<file path="src/rtl/ni_ctrl_fsm.sv">
// ----------------------------------------------------------------------------
// ni_ctrl_fsm
//
// Sequential processor-to-NoC network-interface controller for the MIPS
// decode stage. It handles the ni_out / ni_in instructions with two engines:
//
//   TX engine : holds one outgoing flit (dest + payload) until the NI takes
//               it (proc_valid && mips_ni on a rising edge). If the NI does
//               not take it within TX_TIMEOUT wait cycles, the flit is
//               dropped and the sticky tx_err flag is raised.
//   RX engine : buffers incoming flits in an RX_DEPTH-entry FIFO and hands
//               the head entry to the register file (reg_en / rx_data) when
//               an ni_in instruction is issued.
//
// stall_D holds decode/fetch while an ni_out finds the TX engine busy or an
// ni_in finds the RX FIFO empty.
//
// Ports
//   clk            in   clock, all state updates on the rising edge
//   rst            in   synchronous reset, active-high
//   opcode_D       in   decode-stage opcode
//   issue_D        in   decode instruction valid (not bubble / flushed)
//   dest_D         in   destination node for ni_out
//   src_data_D     in   payload for ni_out
//   stall_D        out  hold decode/fetch this cycle
//   mips_ni        in   NI can accept the outgoing flit
//   proc_valid     out  outgoing flit valid
//   proc_dest      out  outgoing destination
//   proc_data      out  outgoing payload
//   data_valid     in   incoming flit valid
//   ni_data        in   incoming payload
//   proc_ready_in  out  FIFO can accept the incoming flit
//   reg_en         out  one-cycle write strobe for rx_data
//   rx_data        out  payload popped by the last ni_in
//   rx_count       out  FIFO occupancy
//   tx_err         out  sticky TX timeout flag
//   err_clr        in   clears tx_err
// ----------------------------------------------------------------------------
module ni_ctrl_fsm #(
    parameter int unsigned DATA_W     = 32,
    parameter int unsigned DEST_W     = 2,
    parameter int unsigned RX_DEPTH   = 4,
    parameter int unsigned TX_TIMEOUT = 255,
    parameter logic [5:0]  OP_NI_OUT  = 6'b010101,
    parameter logic [5:0]  OP_NI_IN   = 6'b011010
) (
    input  logic                              clk,
    input  logic                              rst,
    input  logic [5:0]                        opcode_D,
    input  logic                              issue_D,
    input  logic [DEST_W-1:0]                 dest_D,
    input  logic [DATA_W-1:0]                 src_data_D,
    output logic                              stall_D,
    input  logic                              mips_ni,
    output logic                              proc_valid,
    output logic [DEST_W-1:0]                 proc_dest,
    output logic [DATA_W-1:0]                 proc_data,
    input  logic                              data_valid,
    input  logic [DATA_W-1:0]                 ni_data,
    output logic                              proc_ready_in,
    output logic                              reg_en,
    output logic [DATA_W-1:0]                 rx_data,
    output logic [$clog2(RX_DEPTH+1)-1:0]     rx_count,
    output logic                              tx_err,
    input  logic                              err_clr
);

    localparam int unsigned CNT_W = $clog2(RX_DEPTH + 1);
    localparam int unsigned PTR_W = $clog2(RX_DEPTH);
    localparam int unsigned TMO_W = $clog2(TX_TIMEOUT + 1);

    // Last wait-cycle count before the flit is abandoned. The counter starts
    // at 0 in the first TX_WAIT cycle, so TX_TIMEOUT wait cycles elapse.
    localparam logic [TMO_W-1:0] TMO_LAST = TMO_W'(TX_TIMEOUT - 1);
    localparam logic [CNT_W-1:0] CNT_FULL = CNT_W'(RX_DEPTH);

    typedef enum logic [0:0] {
        TX_IDLE = 1'b0,
        TX_WAIT = 1'b1
    } tx_state_t;

    // ------------------------------------------------------------------------
    // Instruction decode
    // ------------------------------------------------------------------------
    logic w_ni_out;
    logic w_ni_in;

    assign w_ni_out = issue_D && (opcode_D == OP_NI_OUT);
    assign w_ni_in  = issue_D && (opcode_D == OP_NI_IN);

    // ------------------------------------------------------------------------
    // TX engine
    // ------------------------------------------------------------------------
    tx_state_t          r_tx_state;
    tx_state_t          w_tx_state_nxt;
    logic [DEST_W-1:0]  r_tx_dest;
    logic [DATA_W-1:0]  r_tx_data;
    logic [TMO_W-1:0]   r_tx_tmo;
    logic               r_tx_err;

    logic w_tx_load;
    logic w_tx_accept;
    logic w_tx_timeout;

    assign w_tx_load    = (r_tx_state == TX_IDLE) && w_ni_out;
    assign w_tx_accept  = (r_tx_state == TX_WAIT) && mips_ni;
    // Acceptance is checked first, so a transfer on the final wait cycle
    // completes normally instead of raising an error.
    assign w_tx_timeout = (r_tx_state == TX_WAIT) && !mips_ni && (r_tx_tmo == TMO_LAST);

    // State register
    always_ff @(posedge clk) begin
        if (rst) begin
            r_tx_state <= TX_IDLE;
        end else begin
            r_tx_state <= w_tx_state_nxt;
        end
    end

    // Next-state logic
    always_comb begin
        w_tx_state_nxt = r_tx_state;
        unique case (r_tx_state)
            TX_IDLE: begin
                if (w_ni_out) begin
                    w_tx_state_nxt = TX_WAIT;
                end
            end
            TX_WAIT: begin
                if (w_tx_accept || w_tx_timeout) begin
                    w_tx_state_nxt = TX_IDLE;
                end
            end
            default: w_tx_state_nxt = TX_IDLE;
        endcase
    end

    // Flit holding register, wait counter and sticky error flag
    always_ff @(posedge clk) begin
        if (rst) begin
            r_tx_dest <= '0;
            r_tx_data <= '0;
            r_tx_tmo  <= '0;
            r_tx_err  <= 1'b0;
        end else begin
            if (w_tx_load) begin
                r_tx_dest <= dest_D;
                r_tx_data <= src_data_D;
                r_tx_tmo  <= '0;
            end else if ((r_tx_state == TX_WAIT) && !mips_ni && !w_tx_timeout) begin
                r_tx_tmo <= r_tx_tmo + TMO_W'(1);
            end

            // A timeout in the same cycle as err_clr leaves the flag set.
            if (w_tx_timeout) begin
                r_tx_err <= 1'b1;
            end else if (err_clr) begin
                r_tx_err <= 1'b0;
            end
        end
    end

    // ------------------------------------------------------------------------
    // RX FIFO
    // ------------------------------------------------------------------------
    logic [DATA_W-1:0] r_rx_mem [RX_DEPTH];
    logic [PTR_W-1:0]  r_rx_wptr;
    logic [PTR_W-1:0]  r_rx_rptr;
    logic [CNT_W-1:0]  r_rx_count;
    logic              r_reg_en;
    logic [DATA_W-1:0] r_rx_data;

    logic w_rx_full;
    logic w_rx_empty;
    logic w_rx_push;
    logic w_rx_pop;

    assign w_rx_full  = (r_rx_count == CNT_FULL);
    assign w_rx_empty = (r_rx_count == '0);
    // Readiness comes from the registered count only: a pop in the same cycle
    // does not open room for a push while full, and a push into an empty FIFO
    // is not visible to ni_in until the following cycle.
    assign w_rx_push  = data_valid && !w_rx_full;
    assign w_rx_pop   = w_ni_in && !w_rx_empty;

    // Storage array needs no reset: entries are only read after being written.
    always_ff @(posedge clk) begin
        if (w_rx_push) begin
            r_rx_mem[r_rx_wptr] <= ni_data;
        end
    end

    // Pointers rely on RX_DEPTH being a power of two to wrap naturally.
    always_ff @(posedge clk) begin
        if (rst) begin
            r_rx_wptr  <= '0;
            r_rx_rptr  <= '0;
            r_rx_count <= '0;
            r_reg_en   <= 1'b0;
            r_rx_data  <= '0;
        end else begin
            if (w_rx_push) begin
                r_rx_wptr <= r_rx_wptr + PTR_W'(1);
            end
            if (w_rx_pop) begin
                r_rx_rptr <= r_rx_rptr + PTR_W'(1);
                r_rx_data <= r_rx_mem[r_rx_rptr];
            end
            r_reg_en <= w_rx_pop;

            unique case ({w_rx_push, w_rx_pop})
                2'b10:   r_rx_count <= r_rx_count + CNT_W'(1);
                2'b01:   r_rx_count <= r_rx_count - CNT_W'(1);
                default: r_rx_count <= r_rx_count;
            endcase
        end
    end

    // ------------------------------------------------------------------------
    // Output logic
    // ------------------------------------------------------------------------
    always_comb begin
        proc_valid    = (r_tx_state == TX_WAIT);
        proc_dest     = r_tx_dest;
        proc_data     = r_tx_data;
        tx_err        = r_tx_err;
        proc_ready_in = !w_rx_full;
        reg_en        = r_reg_en;
        rx_data       = r_rx_data;
        rx_count      = r_rx_count;
        stall_D       = (w_ni_out && (r_tx_state == TX_WAIT)) ||
                        (w_ni_in && w_rx_empty);
    end

endmodule

</file>
<file path="config.mk">
export PLATFORM = ihp-sg13g2
export DESIGN_NAME = ni_ctrl_fsm
export DESIGN_NICKNAME = d
export VERILOG_FILES = /design/src/rtl/ni_ctrl_fsm.sv
export SDC_FILE = /design/constraint.sdc
export NUM_CORES = 1
export LEC_CHECK = 0
export BUFFER_PORTS_ARGS = -buffer_cell sg13g2_buf_1
export CAP_MARGIN = 5
export CORE_UTILIZATION = 25
export CTS_CLUSTER_DIAMETER = 60
export CTS_CLUSTER_SIZE = 4
export DETAILED_ROUTE_END_ITERATION = 10
export PLACE_DENSITY_LB_ADDON = 0.12
export SETUP_SLACK_MARGIN = 0.2
export SLEW_MARGIN = 10
export SYNTH_ARGS = -nofsm -noshare
export SYNTH_HDL_FRONTEND = slang
export SYNTH_SLANG_ARGS = --single-unit
</file>
<file path="constraint.sdc">
create_clock -name clk -period 1.8 [get_ports clk]
set_input_delay 0.27 -clock clk [delete_from_list [all_inputs] [get_ports clk]]
set_output_delay 0.27 -clock clk [all_outputs]
set_load 0.05 [all_outputs]
</file>
After elaboration in Yosys (flattened, before gate mapping)
Memory sizes are Yosys's and may differ from the RTL's. A register that Yosys moved wholly into a read port is not among the register bits.
Cells that the tools add are included.
{ "word_totals": {"regBits": 52, "ram_bits": 128, "mem_count": 1, "out_inout_bits": 74, "elab_cells": 51, "inputBits": 78} }
{ "mem_list": {"columns": ["name", "words", "word_bits", "read_ports", "rd_clocked_by_memory_dff", "write_ports", "line", "text"], "rows": [
  ["r_rx_mem", 4, 32, 1, 1, 1, "166", "logic [DATA_W-1:0] r_rx_mem [RX_DEPTH];"]
]} }
{ "op_classes": {"bitwise_logic": 1, "n_addsub": 5, "reduce_logical": 21, "n_eq_ne": 6, "n_mux": 8} }
{ "ops": {"columns": ["op", "count"], "rows": [
  ["$eq A6 B5 Y1 const B", 2],
  ["$logic_and A1 B1 Y1", 11],
  ["$add A8 B1 Y8 const B", 1],
  ["$eq A8 B8 Y1 const B", 1],
  ["$mux W1", 6],
  ["$pmux W3 S2", 1],
  ["$add A2 B1 Y2 const B", 2],
  ["$logic_not A1 Y1", 4],
  ["$reduce_bool A2 Y1", 2],
  ["$add A3 B1 Y3 const B", 1],
  ["$eq A3 B3 Y1 const B", 1],
  ["$logic_not A3 Y1", 1],
  ["$sub A3 B1 Y3 const B", 1],
  ["$eq A2 B1 Y1 const B", 1],
  ["$eq A2 B2 Y1 const B", 1],
  ["$logic_or A1 B1 Y1", 2],
  ["$pmux W1 S2", 1],
  ["$reduce_or A2 Y1", 1],
  ["$not A1 Y1", 1]
]} }

Logic depth before layout (Yosys ltp)
Gate-level depths: netlist (run 1).
{ "depth": {"ltp_word": 6, "ltp_mapped": 8, "depth_no_buf": 5} }

Worst setup path after synthesis (run 1)
Ideal clock, no wire load.
{ "synth_path": {"kind": "register -> register", "from": "register r_rx_count[0] (netlist: rx_count[0])", "to": "memory r_rx_mem[0][21]", "setup_time_ps": 123, "setup_slack_ps": 441, "path_buffers": 2, "synth_period_minus_slack_ps": 1359, "t_required_ps": 1677, "arrival_time_ps": 1236, "stages_incl_launch_ff": 8, "path_cell_list": "dfrbpq_1 -> buf_8 -> nor2_2 -> a21oi_2 -> inv_2 -> nor3_2 -> buf_8 -> mux2_2"} }
{ "synth_between": {"elab_chain_len": 5} }
{ "synth_lines": {"columns": ["item", "line", "text"], "rows": [
  ["start: declaration", "169", "logic [CNT_W-1:0] r_rx_count;"],
  ["start signal: assignment", "212", "2'b10: r_rx_count <= r_rx_count + CNT_W'(1);"],
  ["start signal: assignment", "213", "2'b01: r_rx_count <= r_rx_count - CNT_W'(1);"],
  ["start signal: assignment", "214", "default: r_rx_count <= r_rx_count;"],
  ["$eq A3 B3 Y1", "178", "assign w_rx_full = (r_rx_count == CNT_FULL);"],
  ["$logic_not A1 Y1", "183", "assign w_rx_push = data_valid && !w_rx_full;"],
  ["$logic_and A1 B1 Y1", "183", null],
  ["$mux W1", "188", "if (w_rx_push) begin"],
  ["$mux W1 (not written as such)", "189", "r_rx_mem[r_rx_wptr] <= ni_data;"],
  ["end: declaration", "166", null]
]} }
No other way between the ends.

Worst setup path after layout (run 1)
{ "layout_path": {"from": "register r_rx_count[0] (netlist: rx_count[0])", "to": "output port stall_D"} }
{ "layout_between": {"elab_chain_len": 3} }
{ "layout_lines": {"columns": ["item", "line", "text"], "rows": [
  ["$logic_not A3 Y1", "179", "assign w_rx_empty = (r_rx_count == '0);"],
  ["$logic_and A1 B1 Y1", "232", "(w_ni_in && w_rx_empty);"],
  ["$logic_or A1 B1 Y1", "231", "stall_D = (w_ni_out && (r_tx_state == TX_WAIT)) ||"],
  ["end: declaration", "53", "output logic stall_D,"]
]} }
No other way between the ends.

==> results of run 1 <==
-- what timing repair did --
item,CTS,global route
gates resized for setup,0,1
setup buffers,0,2
endpoints found under the setup margin,0,21
-- area by class of cell --
type	instances	share of cell area, %
repair buffers	225	7.89
inverters	6	0.154
flip-flops and latches	212	46.3
tie cells	212	6.85
multi-input cells	436	26.5
clock inverters	3	0.0808
clock buffers	65	12.3
-- synth_stat cells (2+ instances only) --
cell type,number,area [µm²]
nand2b_1,2,18.1
nor3_1,4,36.3
a21oi_1,70,635
mux2_1,97,1760
mux4_1,32,1220
xnor2_1,6,87.1
buf_8,7,165
a22oi_1,2,21.7
nand3b_1,2,25.4
buf_1,19,138
nor4_1,3,32.7
or2_1,2,18.1
nand2_1,141,1020
xor2_1,7,102
nor2_1,18,131
inv_1,5,27.2
nand4_1,2,21.8
buf_4,8,116
buf_2,19,172
dfrbpq_1,212,10400
nand3_1,6,54.4
mux2_2,31,619
-- flip-flops by register name, indices dropped and copies added, names as in the netlist, 2 cells and up --
| signal | count |
|---|---|
| rx_count | 3 |
| proc_data | 32 |
| r_rx_wptr | 2 |
| rx_data | 32 |
| r_rx_mem | 128 |
| r_rx_rptr | 2 |
| r_tx_tmo | 8 |
| proc_dest | 2 |
-- power by group through the flow --
stage	combinational (mW)	clock, mW	sequential [mW]
after detailed placement	0.948	0	7.90
after global routing	1.04	7.05	7.92
after CTS	0.958	6.83	7.86
final	0.943	6.72	7.84
after floorplan	0.784	0	7.79
after global placement	0.946	0	7.91
-- worst max-delay path by stage --
| stage | endpoint | cells after the start |
|---|---|---|
| floorplan | r_rx_mem[0][21]$_DFFE_PP_ | 7 |
| finish | stall_D | 4 |
| global placement | r_rx_mem[3][0]$_DFFE_PP_ | 6 |
| CTS | stall_D | 4 |
| detailed placement | r_rx_mem[3][0]$_DFFE_PP_ | 6 |
| global route | stall_D | 4 |
-- kinds of logic (layout without fill, tap and decap cells) --
kind of cell | count (synthesis) | after routing
and+or+nand+nor | 189 | 189
other | 1 | 212
buffers and inverters | 59 | 299
AOI/OAI and AO/OA | 74 | 74
DFF | 212 | 212
muxes | 160 | 160
xor gates and xnor gates | 13 | 13
-- metrics by stage --
stage          hold slack [ps]  instance area [µm²]
6_report                   106                22500
5_1_grt                   66.4                22500
4_1_cts                   68.2                22400
3_5_place_dp               284                19700
3_3_place_gp               282                19700
2_1_floorplan              298                18500
-- worst max-delay path, stage by stage, from the launching register on --
cell and delay (ps):
dfrbpq_1 250, nor3_1 230, a22oi_1 120, nor2_1 70, buf_1 220
-- routing by layer --
metal	up-vias	routed length, µm
Metal1	3369	-
Metal2	2661	17400
Metal3	6	17000
Metal4	0	33
Metal5	-	0
==> reports/metrics.yaml, run 1 <==
tns_ps: 0
drt-initial-drc-count: 182
ys_types: 35
synth_area_um2: 17000
drtPass1Iterations: 4
path_class: "flop to output port"
ant_nets: 0
status: "complete, no violations"
synth_warnings: 1
finalCriticalPeriod_ps: 1490
max_freq_mhz: 672
fillers: 4245
finalHoldViolCount: 0
drv_cap: 0
grt_antenna_before_repair: 0
cts.clk_slew.worst_paths_ps: 20
worstPathArrival_ps: 1220
slew_headroom_pct: 88.0
startpoint_type: "flop"
max-vdd-ir-drop_uv: 10600
taps: 0
hold_buffers: 0
multi_input_area_um2: 5950
die_y_um: 296
required_ps: 1530
tightestPinTransition_ps: 300
final_cell_mix: "dfrbpq_1 (212), tiehi (212), buf_1 (197)"
drive_above_1_share_pct: 11.4
drv_slew: 0
grt.metal4_usage_pct: 0
power_mw: 15.5
post_drt_wl_per_cell_um: 29.7
timing.final.ws_setup_ps: 313
seqPwrFrac_pct: 50.6
syn_to_final_growth_pct: 32.3
cp-end-kind: "output port"
core-area_um2: 66900
dieWidth_um: 296
finalNetCount: 1234
syn_inst: 708
start_util_pct: 25.4
cp-startpoint: "rx_count[0]$_SDFFE_PP0P_"
clk_path_buf_depth: 3
dp_hpwl_um: 26000
rrSetupSlack_ps: 420
combPwrFrac_pct: 6.1
syn_avg_cell_area_um2: 24.0
synth_xor_area_share_pct: 1.11
grt-busiest-layer: "Metal2"
internal-power_mw: 13.0
drv_fanout: 0
synth.area.mux_share_pct: 21.2
grt_usage_pct: 5.25
worstHoldStart: "src_data_D[12]"
grtUsagemetal3_pct: 9.42
n_antenna_cell: 0
whs_endpoint: "proc_data[12]$_SDFFE_PP0P_"
r2r_end: "r_rx_mem[1][9]$_DFFE_PP_"
place_congestion: 0.524
io_pins: 152
seq_area_um2: 10400
finalSetupViolations: 0
grt_overflow: 0
clockRootBuffer: "buf_8"
fin_util_pct: 33.6
vias: 6036
grt_max_degree: 9
grt_pass1_vias: 6746
htreeDepth: 3
reg2reg_depth: 7
rows: 68
use_metal2_pct: 11.8
fin_worst_skew_ps: 8.67
grt_pass1_wl_um: 51700
drt_wl_total_um: 34500
die_area_um2: 87300
cts_tree: "built"
ys.flop_type: "dfrbpq_1"
drc_errors: 0
p_per_area_nw_per_um2: 690
synth_simple_gate_area_share_pct: 8.71
via_per_inst: 5.21
cts_made_buffers: 63
dp.cells: 1089
r2r-start: "rx_count[0]$_SDFFE_PP0P_"
port_buffers: 151
switching_share_pct: 16.0
min_path_type: "input pin to flop"
synth_comb_area_leader: "multiplexers"
holdPathStages: 3
clk-insertion-delay-late_ps: 340
synth_compound_area_share_pct: 4.03
power_leakage_nw: 2920
pre_cts_ws_ps: 295
cts.sink_count: 212
crit_fanout: 8
ys_ff_latch: 212
p_switching_mw: 2.48
clockPowerShare_pct: 43.3
ys_seq_area_share_pct: 61.2
rsz0062_at_grt: "true"
instances_no_fill: 1159
final.period_utilization_pct: 82.6
Note: power is estimated with default switching activity, not from simulation.
==> inputs of run 2 (changes only) <==
--- a/config.mk
+++ b/config.mk
@@ -5,6 +5,7 @@
 export SDC_FILE = /design/constraint.sdc
 export NUM_CORES = 1
 export LEC_CHECK = 0
+export ABC_AREA = 1
 export BUFFER_PORTS_ARGS = -buffer_cell sg13g2_buf_1
 export CAP_MARGIN = 5
 export CORE_UTILIZATION = 25
==> constraint.sdc (replaced) <==
create_clock -name clk -period 1.22 [get_ports clk]
set_input_delay 0.183 -clock clk [delete_from_list [all_inputs] [get_ports clk]]
set_output_delay 0.183 -clock clk [all_outputs]
set_load 0.05 [all_outputs]
==> run 2 against run 1 <==
First-iteration DRC count grew 23%; synthesized area grew 6.2%; critical path type is now flop to flop; clock skew grew 5.0 ps; critical path depth grew 8; hold slack lost 61 ps; clock power grew 50%.
==> reports/metrics.yaml, run 2 <==
ys_ff_latch: 212
max_flop_register: "r_rx_mem"
drive_above_1_share_pct: 21.5
wl_metal3_um: 19800
clockRootBuffer: "buf_8"
drv_fanout: 0
path_class: "flop to flop"
final_cell_mix: "o21ai_1 (258), tiehi (212), dfrbpq_1 (208)"
dp_hpwl_um: 29600
grt_max_degree: 9
yosys.area.top_type_share_pct: 57.6
drt_wl_total_um: 40800
status: "complete, no violations"
timing.final.ws_setup_ps: 74.8
metal2_length_um: 20800
cts_made_buffers: 63
startpoint_type: "flop"
ys_seq_area_share_pct: 57.6
drt-initial-drc-count: 224
drv_slew: 0
final_area_um2: 27200
finalCriticalPeriod_ps: 1150
p_per_area_nw_per_um2: 852
vias: 8372
htreeDepth: 3
fin_worst_skew_ps: 13.6
holdWs_ps: 44.9
clk_path_buf_depth: 3
place_congestion: 0.510
start_util_pct: 25.4
finalSetupViolations: 0
post_drt_wl_per_cell_um: 24.9
n_antenna_cell: 0
clk-insertion-delay-late_ps: 350
drc_errors: 0
yosysMostFrequentCell: "o21ai_1"
drv_cap: 0
taps: 0
power_mw: 23.2
min_path_type: "input pin to flop"
synth_warnings: 1
slew_headroom_pct: 88.4
cp-end-kind: "flop"
core-area_um2: 70900
max-vdd-ir-drop_uv: 9920
finalHoldViolCount: 0
cts.clk_slew.worst_paths_ps: 20
power_leakage_nw: 2940
synth_commonest_cells: "o21ai_1 (258), dfrbpq_1 (212), nand2_1 (149)"
tightestPinTransition_ps: 292
largest_reg_flops: 128
cts_tree: "built"
yosys-top-cells-area: "dfrbpq_1 (58%), o21ai_1 (13%), nand2_1 (6.0%)"
grt_pass1_wl_um: 61900
required_ps: 1440
dieWidth_um: 304
die_area_um2: 92100
io_pins: 152
ant_nets: 0
wl_metal4_um: 140
fillers: 4477
syn_inst: 1085
instances_no_fill: 1640
netlist.top_cell.by_area: "dfrbpq_1"
seq_area_um2: 10400
rows: 70
worstPathArrival_ps: 1370
syn_avg_cell_area_um2: 16.6
grt_pass1_vias: 8991
crit_fanout: 4
multi_input_area_um2: 6320
ys_types: 26
die_y_um: 304
grt_overflow: 0
pre_cts_ws_ps: 36.3
rsz0062_at_grt: "true"
final.period_utilization_pct: 93.9
dp.cells: 1506
place_area_um2: 21000
max_freq_mhz: 873
layout_commonest_cell: "o21ai_1"
drtPass1Iterations: 4
grt_antenna_before_repair: 0
hold_buffers: 0
cts.sink_count: 212
ys.flop_type: "dfrbpq_1"
grt_usage_pct: 5.78
synth_area_um2: 18000
via_per_inst: 5.10
syn_to_final_growth_pct: 51.0
port_buffers: 151
finalNetCount: 1705
-- run 2: cell families after synthesis --
family | Yosys count | synth area share (%)
and+or+nand+nor | 312 | 13.7
other | 1 | 0.0403
AOI/OAI and AO/OA | 364 | 18.3
buffers and inverters | 194 | 10.2
DFF | 212 | 57.6
xor gates and xnor gates | 2 | 0.161
-- run 2: area by class of cell --
type | count | area share, %
Timing Repair Buffer | 342 | 20.0
Sequential cell | 212 | 38.2
Multi-Input combinational cell | 678 | 23.2
Clock inverter | 3 | 0.0666
Inverter | 118 | 2.49
Clock buffer | 75 | 10.4
Tie cell | 212 | 5.65
-- run 2: timing repair --
| action | 4_1_cts | 5_1_grt |
|---|---|---|
| gates resized for setup | 230 | 129 |
| setup buffers | 38 | 18 |
| setup endpoints to repair | 156 | 179 |
| pin swaps | 33 | 27 |
-- run 2: final timing paths --
kind / start / end / slack (ps) / cells after the start
worst max register to register: rx_count[1]$_SDFFE_PP0P_ / rx_count[2]$_SDFFE_PP0P_ / 70 / 12
worst min register to register: proc_data[12]$_SDFFE_PP0P_ / proc_data[12]$_SDFFE_PP0P_ / 280 / 2
worst min-delay path: src_data_D[9] / proc_data[9]$_SDFFE_PP0P_ / 40 / 3
worst max-delay path: rx_count[1]$_SDFFE_PP0P_ / rx_count[2]$_SDFFE_PP0P_ / 70 / 12
-- run 2: critical path, cell delays in order, from the launching register on --
cell	delay, ps
dfrbpq_2	180
nor2_2	100
nand2_2	80
buf_2	90
buf_8	70
nand3_1	60
buf_8	110
buf_8	70
nand2_2	70
nand2_2	70
nand2_2	50
nor2b_2	50
nor2_1	30
-- run 2: power breakdown --
| part | switching, mW | internal, mW | total, mW |
|---|---|---|---|
| clock network | 2.87 | 7.24 | 10.1 |
| logic | 0.916 | 0.941 | 1.86 |
| registers | 0.390 | 10.8 | 11.2 |
| total | 4.17 | 19.0 | 23.2 |
-- run 2: per-stage QoR --
step / utilization (%) / setup TNS [ps]
floorplan: - / 0
global placement: 29.6 / 0
detailed placement: 29.6 / 0
CTS: 36.8 / 0
global route: 38.4 / -21.5
finish: 38.4 / 0
-- run 2: layer usage --
layer,global-route usage (%),up-vias,share of wire [%]
Metal1,-,4645,-
Metal2,12.9,3687,51
Metal3,10.4,40,49
Metal4,0,0,0.34
Metal5,0,-,0
==> inputs of run 3 (changes only) <==
--- a/config.mk
+++ b/config.mk
@@ -9,6 +9,7 @@
 export BUFFER_PORTS_ARGS = -buffer_cell sg13g2_buf_1
 export CAP_MARGIN = 5
 export CORE_UTILIZATION = 25
+export CTS_BUF_LIST = sg13g2_buf_8
 export CTS_CLUSTER_DIAMETER = 60
 export CTS_CLUSTER_SIZE = 4
 export DETAILED_ROUTE_END_ITERATION = 10
==> run 3 against run 2 <==
Clock power down 38%; critical endpoint is now r_rx_mem[0][8]$_DFFE_PP_; maximum frequency up 3.3%; critical path depth down 3; largest power group unchanged.
==> reports/metrics.yaml, run 3 (synthesis results as in run 2) <==
status: "complete, no violations"
grt_antenna_before_repair: 0
max-vdd-ir-drop_uv: 8860
cts.clk_slew.worst_paths_ps: 30
cpLargestDelayFamily: "buffers and inverters"
required_ps: 1390
htreeDepth: 3
dieWidth_um: 304
final.period_utilization_pct: 90.9
path_class: "flop to flop"
fin_worst_skew_ps: 10.0
ant_nets: 0
hold_buffers: 0
rrSetupSlack_ps: 110
clk_path_buf_depth: 3
startpoint_type: "flop"
drv_slew: 0
tightestPinTransition_ps: 298
grt_max_degree: 9
min_path_type: "input pin to flop"
cp-end-kind: "flop"
n_antenna_cell: 0
clk-insertion-delay-late_ps: 310
clockRootBuffer: "buf_8"
finalSetupViolations: 0
drv_fanout: 0
core-area_um2: 70900
die_area_um2: 92100
port_buffers: 151
drtPass1Iterations: 6
place_congestion: 0.510
cts_made_buffers: 63
layout_commonest_cell: "o21ai_1"
rsz0062_at_grt: "true"
power_leakage_nw: 2970
cts.sink_count: 212
max_freq_mhz: 902
max_flop_register: "r_rx_mem"
slew_headroom_pct: 88.1
io_pins: 152
drv_cap: 0
start_util_pct: 25.4
slowest_delay_ps: 190
finalCriticalPeriod_ps: 1110
rows: 70
drt_wl_total_um: 40500
slowest_stage: "dfrbpq_2"
largest_reg_flops: 128
drc_errors: 0
crit_chain: "nor2_2 > nand2_2 > nand2_2 > inv_2 > nand3_1 > buf_8 > buf_16 > buf_16 > o21ai_1"
grt_usage_pct: 5.73
instances_no_fill: 1645
cts_tree: "built"
grt_overflow: 0
via_per_inst: 5.07
drt-initial-drc-count: 225
tns_ps: 0
dp.cells: 1506
crit_fanout: 8
final_cell_mix: "o21ai_1 (258), tiehi (212), buf_1 (206), dfrbpq_1 (206), inv_1 (123)"
die_y_um: 304
dp_hpwl_um: 29600
worstPathArrival_ps: 1280
finalNetCount: 1710
fin_util_pct: 36.5
p_per_area_nw_per_um2: 743
finalHoldViolCount: 0
grt_pass1_wl_um: 61400
syn_to_final_growth_pct: 43.5
post_drt_wl_per_cell_um: 24.6
drive_above_1_share_pct: 21.0
cp_num_buf_inv: 4
grt_pass1_vias: 9007
taps: 0
vias: 8347
## run 3: final timing paths
check                           cells past startpoint                    endpoint                       start
worst max-delay path                                9    r_rx_mem[0][8]$_DFFE_PP_    rx_count[1]$_SDFFE_PP0P_
worst min-delay path                                3   proc_data[3]$_SDFFE_PP0P_               src_data_D[3]
worst max register to register                      9    r_rx_mem[0][8]$_DFFE_PP_    rx_count[1]$_SDFFE_PP0P_
worst min register to register                      2  proc_data[12]$_SDFFE_PP0P_  proc_data[12]$_SDFFE_PP0P_
## run 3: what timing repair did
item                       4_1_cts  5_1_grt
setup buffers                   39       22
resized for setup              178      161
setup endpoints to repair      153      176
pin swaps                        9       35
## run 3: routing by layer
layer | vias to the layer above | share of wire [%] | wire length [µm] | global-route usage [%]
Metal5 | - | 0 | 0 | 0
Metal4 | 0 | 0.52 | 209 | 0.0506
Metal3 | 51 | 49 | 19700 | 10.3
Metal2 | 3652 | 51 | 20500 | 12.8
Metal1 | 4644 | - | - | -
## run 3: worst reg2reg max path: stages (launching register included)
cell      delay (ps)
dfrbpq_2         190
nor2_2            50
nand2_2           40
nand2_2           90
inv_2             60
nand3_1          160
buf_8            150
buf_16            90
buf_16            80
o21ai_1           80
## run 3: power breakdown
| part | total, mW | switching (mW) | internal (mW) |
|---|---|---|---|
| Sequential | 11.2 | 0.380 | 10.8 |
| Clock | 6.23 | 2.30 | 3.92 |
| Combinational | 1.77 | 0.908 | 0.867 |
## run 3: stage by stage
stage | hold slack, ps | setup WS [ps] | cell area [µm²] | power (mW)
after floorplan | 265 | 97.0 | 19700 | 12.2
after detailed placement | 277 | 36.3 | 21000 | 12.6
after global routing | 37.9 | 28.7 | 25900 | 20.0
after global placement | 273 | 44.5 | 21000 | 12.6
final | 77.7 | 111 | 25900 | 19.2
after CTS | 39.6 | 73.5 | 24500 | 19.2
## run 3: final cells by class
cell class | count | area [µm²]
fill | 4591 | 45000
sequential | 212 | 10400
multi-input combinational | 678 | 6300
timing repair buffer | 347 | 5360
tie | 212 | 1540
clock buffer | 65 | 1530
inverter | 118 | 677
clock inverter | 13 | 72.6
